## src/rtl/id_ex_stage_pkg.sv

```systemverilog
// Shared encodings for the ID/EX stage: ALU classes, opcodes and the control-bundle layout.
// The control bundle is ordered MSB first: reg_dst .. ext_op, then alu_op in the low two bits.
package id_ex_stage_pkg;

   typedef enum logic [1:0] {
      ALUOP_RTYPE = 2'b00,
      ALUOP_OR    = 2'b01,
      ALUOP_ADD   = 2'b10,
      ALUOP_SUB   = 2'b11
   } alu_op_e;

   localparam logic [5:0] OP_RTYPE = 6'b000000;
   localparam logic [5:0] OP_ORI   = 6'b001101;
   localparam logic [5:0] OP_LW    = 6'b100011;
   localparam logic [5:0] OP_SW    = 6'b101011;
   localparam logic [5:0] OP_BEQ   = 6'b000100;
   localparam logic [5:0] OP_J     = 6'b000010;

   typedef struct packed {
      logic    reg_dst;
      logic    alu_src;
      logic    mem_to_reg;
      logic    reg_write;
      logic    mem_write;
      logic    branch;
      logic    jump;
      logic    ext_op;
      alu_op_e alu_op;
   } ctrl_t;

   localparam ctrl_t CTRL_BUBBLE = '0;

   // An empty ID slot must never carry live control bits into EX.
   function automatic ctrl_t gate_ctrl(input ctrl_t c, input logic valid);
      return valid ? c : CTRL_BUBBLE;
   endfunction

endpackage

```

## src/rtl/load_use_detect.sv

```systemverilog
// Combinational load-use detector: a load in EX whose destination is read by the ID instruction.
module load_use_detect
   import id_ex_stage_pkg::*;
#(
   parameter int unsigned RA_W = 5
) (
   input  logic            id_valid,
   input  logic            id_jump,
   input  logic            id_reg_dst,
   input  logic            id_mem_write,
   input  logic            id_branch,
   input  logic [RA_W-1:0] id_rs,
   input  logic [RA_W-1:0] id_rt,
   input  logic            ex_valid,
   input  logic            ex_mem_to_reg,
   input  logic            ex_reg_write,
   input  logic [RA_W-1:0] ex_rt,
   output logic            hazard
);

   logic uses_rs;
   logic uses_rt;
   logic ex_is_load;

   assign uses_rs = ~id_jump;
   // Only R-type, sw and beq read rt as a source; ori and lw write it.
   assign uses_rt = id_reg_dst | id_mem_write | id_branch;

   assign ex_is_load = ex_valid & ex_mem_to_reg & ex_reg_write & (ex_rt != '0);

   assign hazard = id_valid & ex_is_load &
                   ((uses_rs & (ex_rt == id_rs)) | (uses_rt & (ex_rt == id_rt)));

endmodule

```

## src/rtl/id_ex_stage.sv

```systemverilog
// ID/EX pipeline register with load-use stall, branch/jump squash and saturating
// stall/flush performance counters.
module id_ex_stage
   import id_ex_stage_pkg::*;
#(
   parameter int unsigned DATA_W = 32,
   parameter int unsigned RA_W   = 5,
   parameter int unsigned CNT_W  = 16
) (
   input  logic              clk,
   input  logic              rst,
   input  logic              id_valid,
   input  logic              id_reg_dst,
   input  logic              id_alu_src,
   input  logic              id_mem_to_reg,
   input  logic              id_reg_write,
   input  logic              id_mem_write,
   input  logic              id_branch,
   input  logic              id_jump,
   input  logic              id_ext_op,
   input  logic [1:0]        id_alu_op,
   input  logic [DATA_W-1:0] id_pc4,
   input  logic [DATA_W-1:0] id_rs_data,
   input  logic [DATA_W-1:0] id_rt_data,
   input  logic [DATA_W-1:0] id_imm,
   input  logic [RA_W-1:0]   id_rs,
   input  logic [RA_W-1:0]   id_rt,
   input  logic [RA_W-1:0]   id_rd,
   input  logic [5:0]        id_funct,
   input  logic              ex_flush,
   output logic              ex_valid,
   output logic              ex_reg_dst,
   output logic              ex_alu_src,
   output logic              ex_mem_to_reg,
   output logic              ex_reg_write,
   output logic              ex_mem_write,
   output logic              ex_branch,
   output logic              ex_jump,
   output logic              ex_ext_op,
   output logic [1:0]        ex_alu_op,
   output logic [DATA_W-1:0] ex_pc4,
   output logic [DATA_W-1:0] ex_rs_data,
   output logic [DATA_W-1:0] ex_rt_data,
   output logic [DATA_W-1:0] ex_imm,
   output logic [RA_W-1:0]   ex_rs,
   output logic [RA_W-1:0]   ex_rt,
   output logic [RA_W-1:0]   ex_rd,
   output logic [5:0]        ex_funct,
   output logic              stall,
   output logic [CNT_W-1:0]  stall_cnt,
   output logic [CNT_W-1:0]  flush_cnt
);

   ctrl_t id_ctrl;
   ctrl_t ex_ctrl;
   logic  hazard;

   assign id_ctrl = '{
      reg_dst:    id_reg_dst,
      alu_src:    id_alu_src,
      mem_to_reg: id_mem_to_reg,
      reg_write:  id_reg_write,
      mem_write:  id_mem_write,
      branch:     id_branch,
      jump:       id_jump,
      ext_op:     id_ext_op,
      alu_op:     alu_op_e'(id_alu_op)
   };

   load_use_detect #(
      .RA_W (RA_W)
   ) u_load_use_detect (
      .id_valid      (id_valid),
      .id_jump       (id_jump),
      .id_reg_dst    (id_reg_dst),
      .id_mem_write  (id_mem_write),
      .id_branch     (id_branch),
      .id_rs         (id_rs),
      .id_rt         (id_rt),
      .ex_valid      (ex_valid),
      .ex_mem_to_reg (ex_ctrl.mem_to_reg),
      .ex_reg_write  (ex_ctrl.reg_write),
      .ex_rt         (ex_rt),
      .hazard        (hazard)
   );

   // A flush squashes the ID instruction anyway, so it overrides the stall.
   assign stall = hazard & ~ex_flush;

   always_ff @(posedge clk or posedge rst) begin
      if (rst) begin
         ex_valid   <= 1'b0;
         ex_ctrl    <= CTRL_BUBBLE;
         ex_pc4     <= '0;
         ex_rs_data <= '0;
         ex_rt_data <= '0;
         ex_imm     <= '0;
         ex_rs      <= '0;
         ex_rt      <= '0;
         ex_rd      <= '0;
         ex_funct   <= '0;
      end else if (ex_flush || hazard) begin
         ex_valid <= 1'b0;
         ex_ctrl  <= CTRL_BUBBLE;
      end else begin
         ex_valid   <= id_valid;
         ex_ctrl    <= gate_ctrl(id_ctrl, id_valid);
         ex_pc4     <= id_pc4;
         ex_rs_data <= id_rs_data;
         ex_rt_data <= id_rt_data;
         ex_imm     <= id_imm;
         ex_rs      <= id_rs;
         ex_rt      <= id_rt;
         ex_rd      <= id_rd;
         ex_funct   <= id_funct;
      end
   end

   always_ff @(posedge clk or posedge rst) begin
      if (rst) begin
         stall_cnt <= '0;
         flush_cnt <= '0;
      end else begin
         if (stall && (stall_cnt != '1)) begin
            stall_cnt <= stall_cnt + CNT_W'(1);
         end
         if (ex_flush && id_valid && (flush_cnt != '1)) begin
            flush_cnt <= flush_cnt + CNT_W'(1);
         end
      end
   end

   assign ex_reg_dst    = ex_ctrl.reg_dst;
   assign ex_alu_src    = ex_ctrl.alu_src;
   assign ex_mem_to_reg = ex_ctrl.mem_to_reg;
   assign ex_reg_write  = ex_ctrl.reg_write;
   assign ex_mem_write  = ex_ctrl.mem_write;
   assign ex_branch     = ex_ctrl.branch;
   assign ex_jump       = ex_ctrl.jump;
   assign ex_ext_op     = ex_ctrl.ext_op;
   assign ex_alu_op     = ex_ctrl.alu_op;

endmodule

```

## config.mk

```make
export PLATFORM = asap7
export DESIGN_NAME = id_ex_stage
export DESIGN_NICKNAME = d
export VERILOG_FILES = /design/src/rtl/id_ex_stage_pkg.sv /design/src/rtl/load_use_detect.sv /design/src/rtl/id_ex_stage.sv
export SDC_FILE = /design/constraint.sdc
export NUM_CORES = 1
export LEC_CHECK = 0
export BUFFER_PORTS_ARGS = -buffer_cell BUFx4_ASAP7_75t_R
export CAP_MARGIN = 40
export CORE_MARGIN = 1
export CORE_UTILIZATION = 31
export CORNER = TC
export CTS_CLUSTER_SIZE = 20
export DETAILED_ROUTE_END_ITERATION = 8
export PLACE_DENSITY_LB_ADDON = 0.3
export SLEW_MARGIN = 20
export SYNTH_ARGS = -nofsm -noshare
export SYNTH_HDL_FRONTEND = slang
export SYNTH_SLANG_ARGS = --single-unit
```

## constraint.sdc

```tcl
# times in ps, capacitances in fF
create_clock -name clk -period 515 [get_ports clk]
set_input_delay 51.5 -clock clk [delete_from_list [all_inputs] [get_ports clk]]
set_output_delay 51.5 -clock clk [all_outputs]
set_load 3 [all_outputs]
```

==> impl_metrics.yaml, run 1 <==
worst_setup_path:
  worstPathMaxFanout: 17
  r2r-end: "ex_rt_data[5]"
  cp.required_ps: 464
  cp-start-kind: "register"
  max_stage_delay_ps: 80
  arrival_ps: 406
  path_buf_inv: 2
  worstRegToRegCells: 6
  r2r_slack_ps: 106
  slowest_stage: "DFFASRHQNx1"
  crit_chain: "XOR2x2 -> AND4x1 -> AOI22x1 -> OR3x1 -> INVx1 -> BUFx4"
  critical_path_class: "reg2out"
  end_kind: "output port"
  worst_r2r_startpoint: "ex_rt[3]"
  cp_top_family: "simple AND/OR/NAND/NOR gates"
final_layout:
  nFillCells: 1937
  diodes: 0
  finalNetCount: 1718
  seq_area_sq_um: 72.78
  post-route-util: 0.4782
  drive_gt1_frac: 0.4968
  multi_input_area_sq_um: 41.48
  syn_to_final_growth_pct: 52.72
  design_area_sq_um: 191.9
detailed_routing:
  routed-via-count: 9846
  ant_nets: 0
  vias_per_cell: 5.738
  route.detailed.drc: 0
  post_drt_wl_per_cell_um: 1.836
  drtPass1Iterations: 4
  routed_wl_um: 3150
  drtIter0Drc: 190
timing:
  grt_setup_unrepaired: "false"
  timing_hold_violations_final: 0
  slew_viol_final: 0
  fmaxAchievable_mhz: 2187
  setup_viol: 0
  worst_pin_slew_ps: 294.7
  finalCriticalPeriod_ps: 457.2
  clock_skew_ps: 7.305
  period_share: 0.8878
  setup_slack_ps: 57.78
  slew-limit-headroom: 0.07893
  hold_ws_ps: 7.727
  setup_tns_ps: 0
cts:
  root_buffer: "BUFx4"
  clk_pin_slew_ps: 19
  clock_latency_ps: 90
  post_cts_resize_count: 0
  cts_buffer_depth: 2
  ctsHtreeMaxLevel: 4
  cts.sinks: 192
  cts_buffers: 17
  postCtsSetupBuffers: 0
  postCtsHoldBufs: 168
  cts_tree: "built"
synthesis:
  async_flop_share: 1.000
  ys_seq_area_frac: 0.5792
  avgSynthCellArea_sq_um: 0.1507
  ys_warn_count: 1
  synth_ff_type: "DFFASRHQNx1"
  ys_ff_latch: 192
  postSynthCellCount: 834
  syn_area_sq_um: 125.7
  ys_types: 26
placement:
  dp_hpwl_um: 2321
  gp_congestion: 0.5555
  io_buffers: 355
  place_area_sq_um: 173.1
  place_ws_ps: 154.0
floorplanning:
  row_count: 74
  coreArea_sq_um: 401.4
  die_y_um: 22.13
  start_util: 0.3131
  die_w_um: 22.13
  io_pins: 356
  die_area_sq_um: 489.9
power_and_ir_drop:
  leakage_nw: 146.8
  p_sw_frac: 0.3017
  power_frac_seq: 0.399
  p_int_mw: 0.7598
  power_density_mw_per_mm2: 5670
  p_comb_frac: 0.273
  ir_worst_vdd_uv: 2050
  p_sw_mw: 0.3283
  p_clk_frac: 0.329
min_path:
  min_to: "ex_rd[1]"
  hp-class: "in2reg"
  min_from: "id_rd[1]"
  hold_depth: 3
job:
  drv_cap: 0
global_route:
  grt_usage: 0.07866
  grt_max_degree: 113
  grt_pass1_vias: 9561
  grt.overflow.total: 0
  grt_pass1_wl_um: 4904
status:
  status: "completed"
[power groups by stage]
| stage | Combinational [mW] | Sequential, mW | Clock [mW] |
|---|---|---|---|
| after floorplan | 0.158 | 0.440 | 0 |
| after global placement | 0.272 | 0.442 | 0 |
| after detailed placement | 0.273 | 0.442 | 0 |
| after CTS | 0.297 | 0.434 | 0.365 |
| after global routing | 0.311 | 0.436 | 0.377 |
| final | 0.297 | 0.434 | 0.357 |
[synth_stat cells, types with 2 or more instances]
| master | number | share of area |
|---|---|---|
| OR4x1 | 9 | 0.0073 |
| XOR2x2 | 9 | 0.011 |
| OR2x2 | 3 | 0.0021 |
| OR3x2 | 3 | 0.0024 |
| NAND2x1 | 149 | 0.10 |
| OA21x2 | 150 | 0.12 |
| XNOR2x1 | 12 | 0.017 |
| AND2x2 | 16 | 0.011 |
| NOR2x1 | 3 | 0.0021 |
| OR5x1 | 8 | 0.0074 |
| INVx1 | 197 | 0.069 |
| OAI21x1 | 7 | 0.0065 |
| XNOR2x2 | 12 | 0.015 |
| BUFx3 | 3 | 0.0021 |
| AND4x1 | 2 | 0.0016 |
| OR3x1 | 15 | 0.010 |
| BUFx2 | 32 | 0.019 |
| OR4x2 | 4 | 0.0037 |
| AOI22x1 | 2 | 0.0023 |
| DFFASRHQNx1 | 192 | 0.58 |
[cells by family (layout without fill, tap and decap cells)]
| kind of cell | after synthesis | after routing | synth area share |
|---|---|---|---|
| other | 1 | 192 | 0.0003481 |
| and+or+nand+nor | 215 | 215 | 0.1552 |
| xor gates and xnor gates | 33 | 33 | 0.04351 |
| DFF | 192 | 192 | 0.5792 |
| AOI/OAI and AO/OA | 160 | 160 | 0.1313 |
| buffers and inverters | 233 | 776 | 0.09038 |
[through the flow]
| step | total power, mW | cells |
|---|---|---|
| finish | 1.088 | 1716 |
| global route | 1.124 | 1716 |
| CTS | 1.096 | 1701 |
| detailed placement | 0.7156 | 1501 |
| global placement | 0.7143 | 1501 |
| floorplan | 0.5976 | 1025 |
[how the worst max path moves through the flow]
stage	startpoint	endpoint	depth (start not counted)
CTS	ex_rt[3]	stall	6
floorplan	stall_cnt[0]	stall_cnt[1]	7
finish	ex_rt[3]	stall	6
detailed placement	ex_rt[3]	stall_cnt[3]	6
global route	ex_rt[3]	stall	6
global placement	ex_rt[0]	stall	6
[per-layer routing]
metal,global-route usage,part of all wire,routed length (um),vias to the layer above
M7,0,0,0,-
M6,0,0,0,0
M5,0.03462,0.067,210,0
M4,0.04404,0.13,400,224
M3,0.1468,0.46,1443,650
M2,0.1653,0.35,1096,5222
M1,-,-,-,3750
[layout by cell type, fill, tap and decap left out, drive strengths merged]
master	count
BUF	574
INV	201
DFFASRHQN	192
TIEHI	192
OA21	150
NAND2	149
XNOR2	24
OR3	18
AND2	17
OR4	13
XOR2	9
OR5	8
OAI21	7
NOR2	4
OR2	3
AND4	2
AOI22	2
AND5	1
AO21	1
CKINVDC	1
[worst register-to-register path: cells and delay by family (launching register included)]
family / cells / stage delay (ps)
simple gates: 1 / 34
xor+xnor: 1 / 45
compound gates: 3 / 189
flops: 1 / 80
buf+inv: 1 / 39
[final cells by class]
class | instances | area share
tie | 192 | 0.04376
tap | 148 | 0.02249
timing repair buffer | 547 | 0.2645
multi-input combinational | 408 | 0.2161
sequential | 192 | 0.3792
clock inverter | 5 | 0.003495
clock buffer | 27 | 0.02515
inverter | 197 | 0.04520
(Power assumes the default switching activity.)
==> run 2: changes to the inputs <==
Settings changed: PLACE_DENSITY_LB_ADDON 0.3 to 0.1, SETUP_SLACK_MARGIN set to 10.0.
==> impl_metrics.yaml, run 2 (synthesized netlist as in run 1, its figures left out) <==
timing:
  hold_ws_ps: 8.609
  period_share: 0.8699
  slew_viol_final: 0
  slew-limit-headroom: 0.1605
  setup_tns_ps: 0
  worst_pin_slew_ps: 268.6
  clock_skew_ps: 6.717
  finalCriticalPeriod_ps: 448.0
  timing_hold_violations_final: 0
  setup_slack_ps: 66.98
  setup_viol: 0
  grt_setup_unrepaired: "false"
  fmaxAchievable_mhz: 2232
cts:
  clock_latency_ps: 89
  root_buffer: "BUFx4"
  ctsHtreeMaxLevel: 4
  clk_pin_slew_ps: 20
  cts_tree: "built"
  cts_buffers: 17
  cts_buffer_depth: 2
  cts.sinks: 192
floorplanning:
  coreArea_sq_um: 401.4
  io_pins: 356
  die_area_sq_um: 489.9
  die_w_um: 22.13
  start_util: 0.3131
  die_y_um: 22.13
  row_count: 74
final_layout:
  layout_common_cells: "BUFx4 (356), INVx1 (196), DFFASRHQNx1 (192), TIEHIx1 (192), BUFx2 (184)"
  final_common_cell: "BUFx4"
  drive_gt1_frac: 0.4978
  finalNetCount: 1721
  syn_to_final_growth_pct: 53.34
  nFillCells: 2129
  diodes: 0
worst_setup_path:
  crit_chain: "XOR2x2 -> AND4x1 -> AOI22x1 -> OR3x1 -> INVx1 -> BUFx4"
  slowest_stage: "DFFASRHQNx1"
  worstRegToRegCells: 7
  r2r_slack_ps: 85
  max_stage_delay_ps: 79
  worst_r2r_startpoint: "ex_rt[0]"
  cp.required_ps: 464
  critical_path_class: "reg2out"
  arrival_ps: 397
  worstPathMaxFanout: 17
  end_kind: "output port"
  cp-start-kind: "register"
  r2r-end: "ex_rt_data[19]"
detailed_routing:
  route.detailed.drc: 0
  drtIter0Drc: 183
  routed-via-count: 9676
  post_drt_wl_per_cell_um: 1.846
  ant_nets: 0
  routed_wl_um: 3173
  vias_per_cell: 5.629
  drtPass1Iterations: 4
power_and_ir_drop:
  ir_worst_vdd_uv: 2200
  leakage_nw: 148.4
  p_clk_frac: 0.310
  p_sw_mw: 0.3326
  p_comb_frac: 0.283
  p_int_mw: 0.7301
  power_density_mw_per_mm2: 5516
  power_frac_seq: 0.408
  p_sw_frac: 0.3129
  p_total_mw: 1.063
job:
  drv_cap: 0
global_route:
  grt_max_degree: 157
  grt_usage: 0.07893
  grt_pass1_wl_um: 4895
  grt_pass1_vias: 9300
  grt.overflow.total: 0
placement:
  place_ws_ps: 143.8
  gp_congestion: 0.5561
  dp_hpwl_um: 2348
  io_buffers: 355
min_path:
  min_to: "ex_rt_data[1]"
  hold_depth: 3
  hp-class: "in2reg"
  min_from: "id_rt_data[1]"
status:
  status: "completed"
==> run 2: cell count changes in the layout (fill, tap and decap cells not counted), moves of 3 or more <==
cell / delta
INVx3: +6
BUFx10: -4
BUFx2: -3
INVx4: +3
BUFx24: +4
==> run 2: worst max-delay path by stage <==
stage            startpoint              to  slack, ps  depth (start not counted)
6_report           ex_rt[0]           stall         67                          6
5_1_grt            ex_rt[0]           stall         41                          6
4_1_cts            ex_rt[2]           stall         57                          6
3_5_place_dp       ex_rt[2]   ex_rt_data[9]        144                          7
3_3_place_gp       ex_rt[0]  ex_rt_data[13]        150                          7
2_1_floorplan  stall_cnt[0]    stall_cnt[1]        178                          7
==> run 2: layout make-up <==
type | count | area, sq um | share of cell area
clock buffer | 19 | 3.747 | 0.01945
clock inverter | 13 | 1.050 | 0.005448
inverter | 197 | 8.675 | 0.04502
multi-input combinational | 408 | 41.48 | 0.2153
sequential | 192 | 72.78 | 0.3777
tap | 148 | 4.316 | 0.02240
tie | 192 | 8.398 | 0.04358
timing repair buffer | 550 | 52.24 | 0.2711
==> run 2: worst max-delay path: cells and delay by family, from the launching register on <==
family	cells	cell delay [ps]
flops	1	79
simple gates	2	110
buf+inv	2	55
compound gates	1	16
xor+xnor	1	44
==> run 2: metrics by stage <==
step	cells	util	area (sq um)
2_1_floorplan	1025	-	134.0
3_3_place_gp	1500	0.4315	173.2
5_1_grt	1719	0.4801	192.7
6_report	1719	0.4801	192.7
4_1_cts	1693	0.4726	189.7
3_5_place_dp	1500	0.4315	173.2
==> run 2: power groups by stage <==
stage | clock network [mW] | registers (mW) | logic (mW)
after detailed placement | 0 | 0.442 | 0.275
final | 0.329 | 0.433 | 0.300
after CTS | 0.338 | 0.434 | 0.297
after global routing | 0.352 | 0.436 | 0.315
after floorplan | 0 | 0.440 | 0.158
after global placement | 0 | 0.442 | 0.274
==> run 2: routing by layer <==
layer	wire length, um	vias to the layer above	track usage
M7	0	-	0
M5	223	0	0.03628
M2	1174	5184	0.1682
M1	-	3758	-
M4	312	213	0.03723
M6	0	0	0
M3	1463	521	0.1497
==> run 2: timing repair <==
| item | in CTS | in global routing |
|---|---|---|
| hold buffers | 161 | 23 |
| endpoints found under the hold margin | 159 | 35 |
| setup buffers | 0 | 0 |
| resized for setup | 0 | 0 |
==> run 3: changes to the inputs <==
Settings changed: BUFFER_PORTS_ARGS -buffer_cell BUFx4_ASAP7_75t_R to -buffer_cell BUFx2_ASAP7_75t_R, CTS_CLUSTER_DIAMETER set to 40, SYNTH_HIERARCHICAL set to 1, SYNTH_MINIMUM_KEEP_SIZE set to 0.
==> impl_metrics.yaml, run 3 <==
status:
  status: "completed"
worst_setup_path:
  worstRegToRegCells: 9
  critical_path_class: "reg2reg"
  r2r_slack_ps: 53
  arrival_ps: 540
  crit_end: "ex_rt_data[18]"
  worstPathMaxFanout: 102
  cp-startpoint: "ex_rt[3]"
  r2r-end: "ex_rt_data[18]"
  worst_r2r_startpoint: "ex_rt[3]"
  end_kind: "register"
  cp.required_ps: 593
  cp-start-kind: "register"
timing:
  hold_ws_ps: 7.864
  timing_hold_violations_final: 0
  clock_skew_ps: 5.723
  setup_viol: 0
  setup_slack_ps: 53.06
  period_share: 0.8970
  worst_pin_slew_ps: 238.1
  slew-limit-headroom: 0.2558
  finalCriticalPeriod_ps: 461.9
  slew_viol_final: 0
  setup_tns_ps: 0
  fmaxAchievable_mhz: 2165
  grt_setup_unrepaired: "false"
floorplanning:
  io_pins: 356
  die_w_um: 22.26
  coreArea_sq_um: 403.5
  row_count: 74
  start_util: 0.3154
  die_area_sq_um: 495.6
  die_y_um: 22.26
synthesis:
  synth_comb_area_leader: "simple AND/OR/NAND/NOR gates"
  yosys-top-cells-area: "DFFASRHQNx1 (57%), OA21x2 (12%), OR3x1 (11%), INVx1 (6.7%), XNOR2x2 (3.4%)"
  synth-xor-area-share: 0.04364
  synth_ff_type: "DFFASRHQNx1"
  avgSynthCellArea_sq_um: 0.1483
  ys_warn_count: 33
  synthMostInstantiatedCell: "INVx1"
  synth-compound-area-share: 0.1286
  synth_adder_area_share: 0
  syn_area_sq_um: 127.3
  ys_seq_area_frac: 0.5718
  synth_top_area_frac: 0.5718
  yosys.area.top_type: "DFFASRHQNx1"
  synthTopCellsByCount: "INVx1 (196), DFFASRHQNx1 (192), OR3x1 (163)"
  ys_types: 25
  async_flop_share: 1.000
  postSynthCellCount: 858
  synthSimpleGateAreaFrac: 0.1584
  ys_ff_latch: 192
final_layout:
  multi_input_area_sq_um: 42.09
  layout_common_cells: "BUFx2 (523), INVx1 (195), DFFASRHQNx1 (192), TIEHIx1 (192), OR3x1 (163)"
  diodes: 0
  layoutNonFillerInstCount: 1712
  finalNetCount: 1714
  final_common_cell: "BUFx2"
  seq_area_sq_um: 72.78
  design_area_sq_um: 182.8
  syn_to_final_growth_pct: 43.64
  drive_gt1_frac: 0.4853
  nFillCells: 2185
detailed_routing:
  routed_wl_um: 3573
  drtIter0Drc: 212
  routed-via-count: 10614
  post_drt_wl_per_cell_um: 2.087
  route.detailed.drc: 0
  vias_per_cell: 6.200
  ant_nets: 0
  drtPass1Iterations: 4
global_route:
  grt_max_degree: 161
  grt_pass1_vias: 9567
  grt_usage: 0.08587
  grt.overflow.total: 0
  grt_pass1_wl_um: 5395
cts:
  clk_pin_slew_ps: 18
  cts_buffers: 17
  postCtsSetupBuffers: 0
  cts.sinks: 192
  ctsHtreeMaxLevel: 4
  root_buffer: "BUFx4"
  clock_latency_ps: 88
  cts_buffer_depth: 2
  post_cts_resize_count: 0
  cts_tree: "built"
power_and_ir_drop:
  ir_worst_vdd_uv: 2013
  leakage_nw: 131.0
  power_density_mw_per_mm2: 5809
placement:
  place_area_sq_um: 163.4
  dp_hpwl_um: 2439
  place_inst: 1508
  gp_congestion: 0.5545
  io_buffers: 355
  place_ws_ps: 125.8
job:
  drv_cap: 0
min_path:
  hp-class: "in2reg"
-- run 3: cell count changes after synthesis, sizes merged, moves of 2 or more --
cell   previous run  this run
NAND2           149         3
NOR2              4         9
OR5               8         4
OR4              13        18
OR3              18       164
XOR2              9         0
AND3              0        14
AND2             17         6
XNOR2            24        34
OAI21             7         5
BUF              36        52
-- run 3: critical path: stages (launching register included) --
cell         delay [ps]
DFFASRHQNx1          56
INVx1                31
XNOR2x1              31
AND4x1               32
AND3x1               25
OA21x2               29
NOR2x1               20
BUFx24               41
BUFx24               41
OA21x2               61
-- run 3: layout make-up --
type | instances | share of cell area
multi-input cells | 417 | 0.2302
inverters | 196 | 0.04721
tie cells | 192 | 0.04593
clock inverters | 6 | 0.002632
well taps | 148 | 0.02360
repair buffers | 535 | 0.2252
flip-flops and latches | 192 | 0.3981
clock buffers | 26 | 0.02711
-- run 3: cell families after synthesis --
family	Yosys count
other	1
AOI/OAI and AO/OA	159
DFF	192
and+or+nand+nor	224
buffers and inverters	248
xor gates and xnor gates	34
-- run 3: metrics by stage --
stage	total power [mW]	util
floorplan	0.6007	-
global placement	0.6863	0.4049
detailed placement	0.6862	0.4049
CTS	1.064	0.4403
global route	1.100	0.4531
finish	1.062	0.4531
-- run 3: worst min path at each step --
stage	startpoint	endpoint	slack [ps]	cells past startpoint
2_1_floorplan	id_valid	ex_reg_dst	53	1
3_3_place_gp	stall_cnt[15]	stall_cnt[15]	62	1
3_5_place_dp	stall_cnt[15]	stall_cnt[15]	60	1
4_1_cts	id_imm[2]	ex_imm[2]	0.04	3
5_1_grt	id_rt_data[30]	ex_rt_data[30]	0.1	3
6_report	id_rt_data[24]	ex_rt_data[24]	8	3
-- run 3: per-layer routing --
metal,wire length (um),track usage
M7,0,0
M6,0,0
M5,213,0.03787
M4,360,0.04198
M3,1595,0.1570
M2,1403,0.1892
-- run 3: timing repair --
action | CTS | global route
hold endpoints to repair | 101 | 95
hold buffers | 121 | 47
setup endpoints to repair | 0 | 0
-- run 3: where the power goes --
| group | internal [mW] | switching, mW | total, mW |
|---|---|---|---|
| Combinational | 0.133 | 0.144 | 0.277 |
| Sequential | 0.406 | 0.0180 | 0.424 |
| Clock | 0.201 | 0.160 | 0.361 |
| Total | 0.739 | 0.322 | 1.06 |
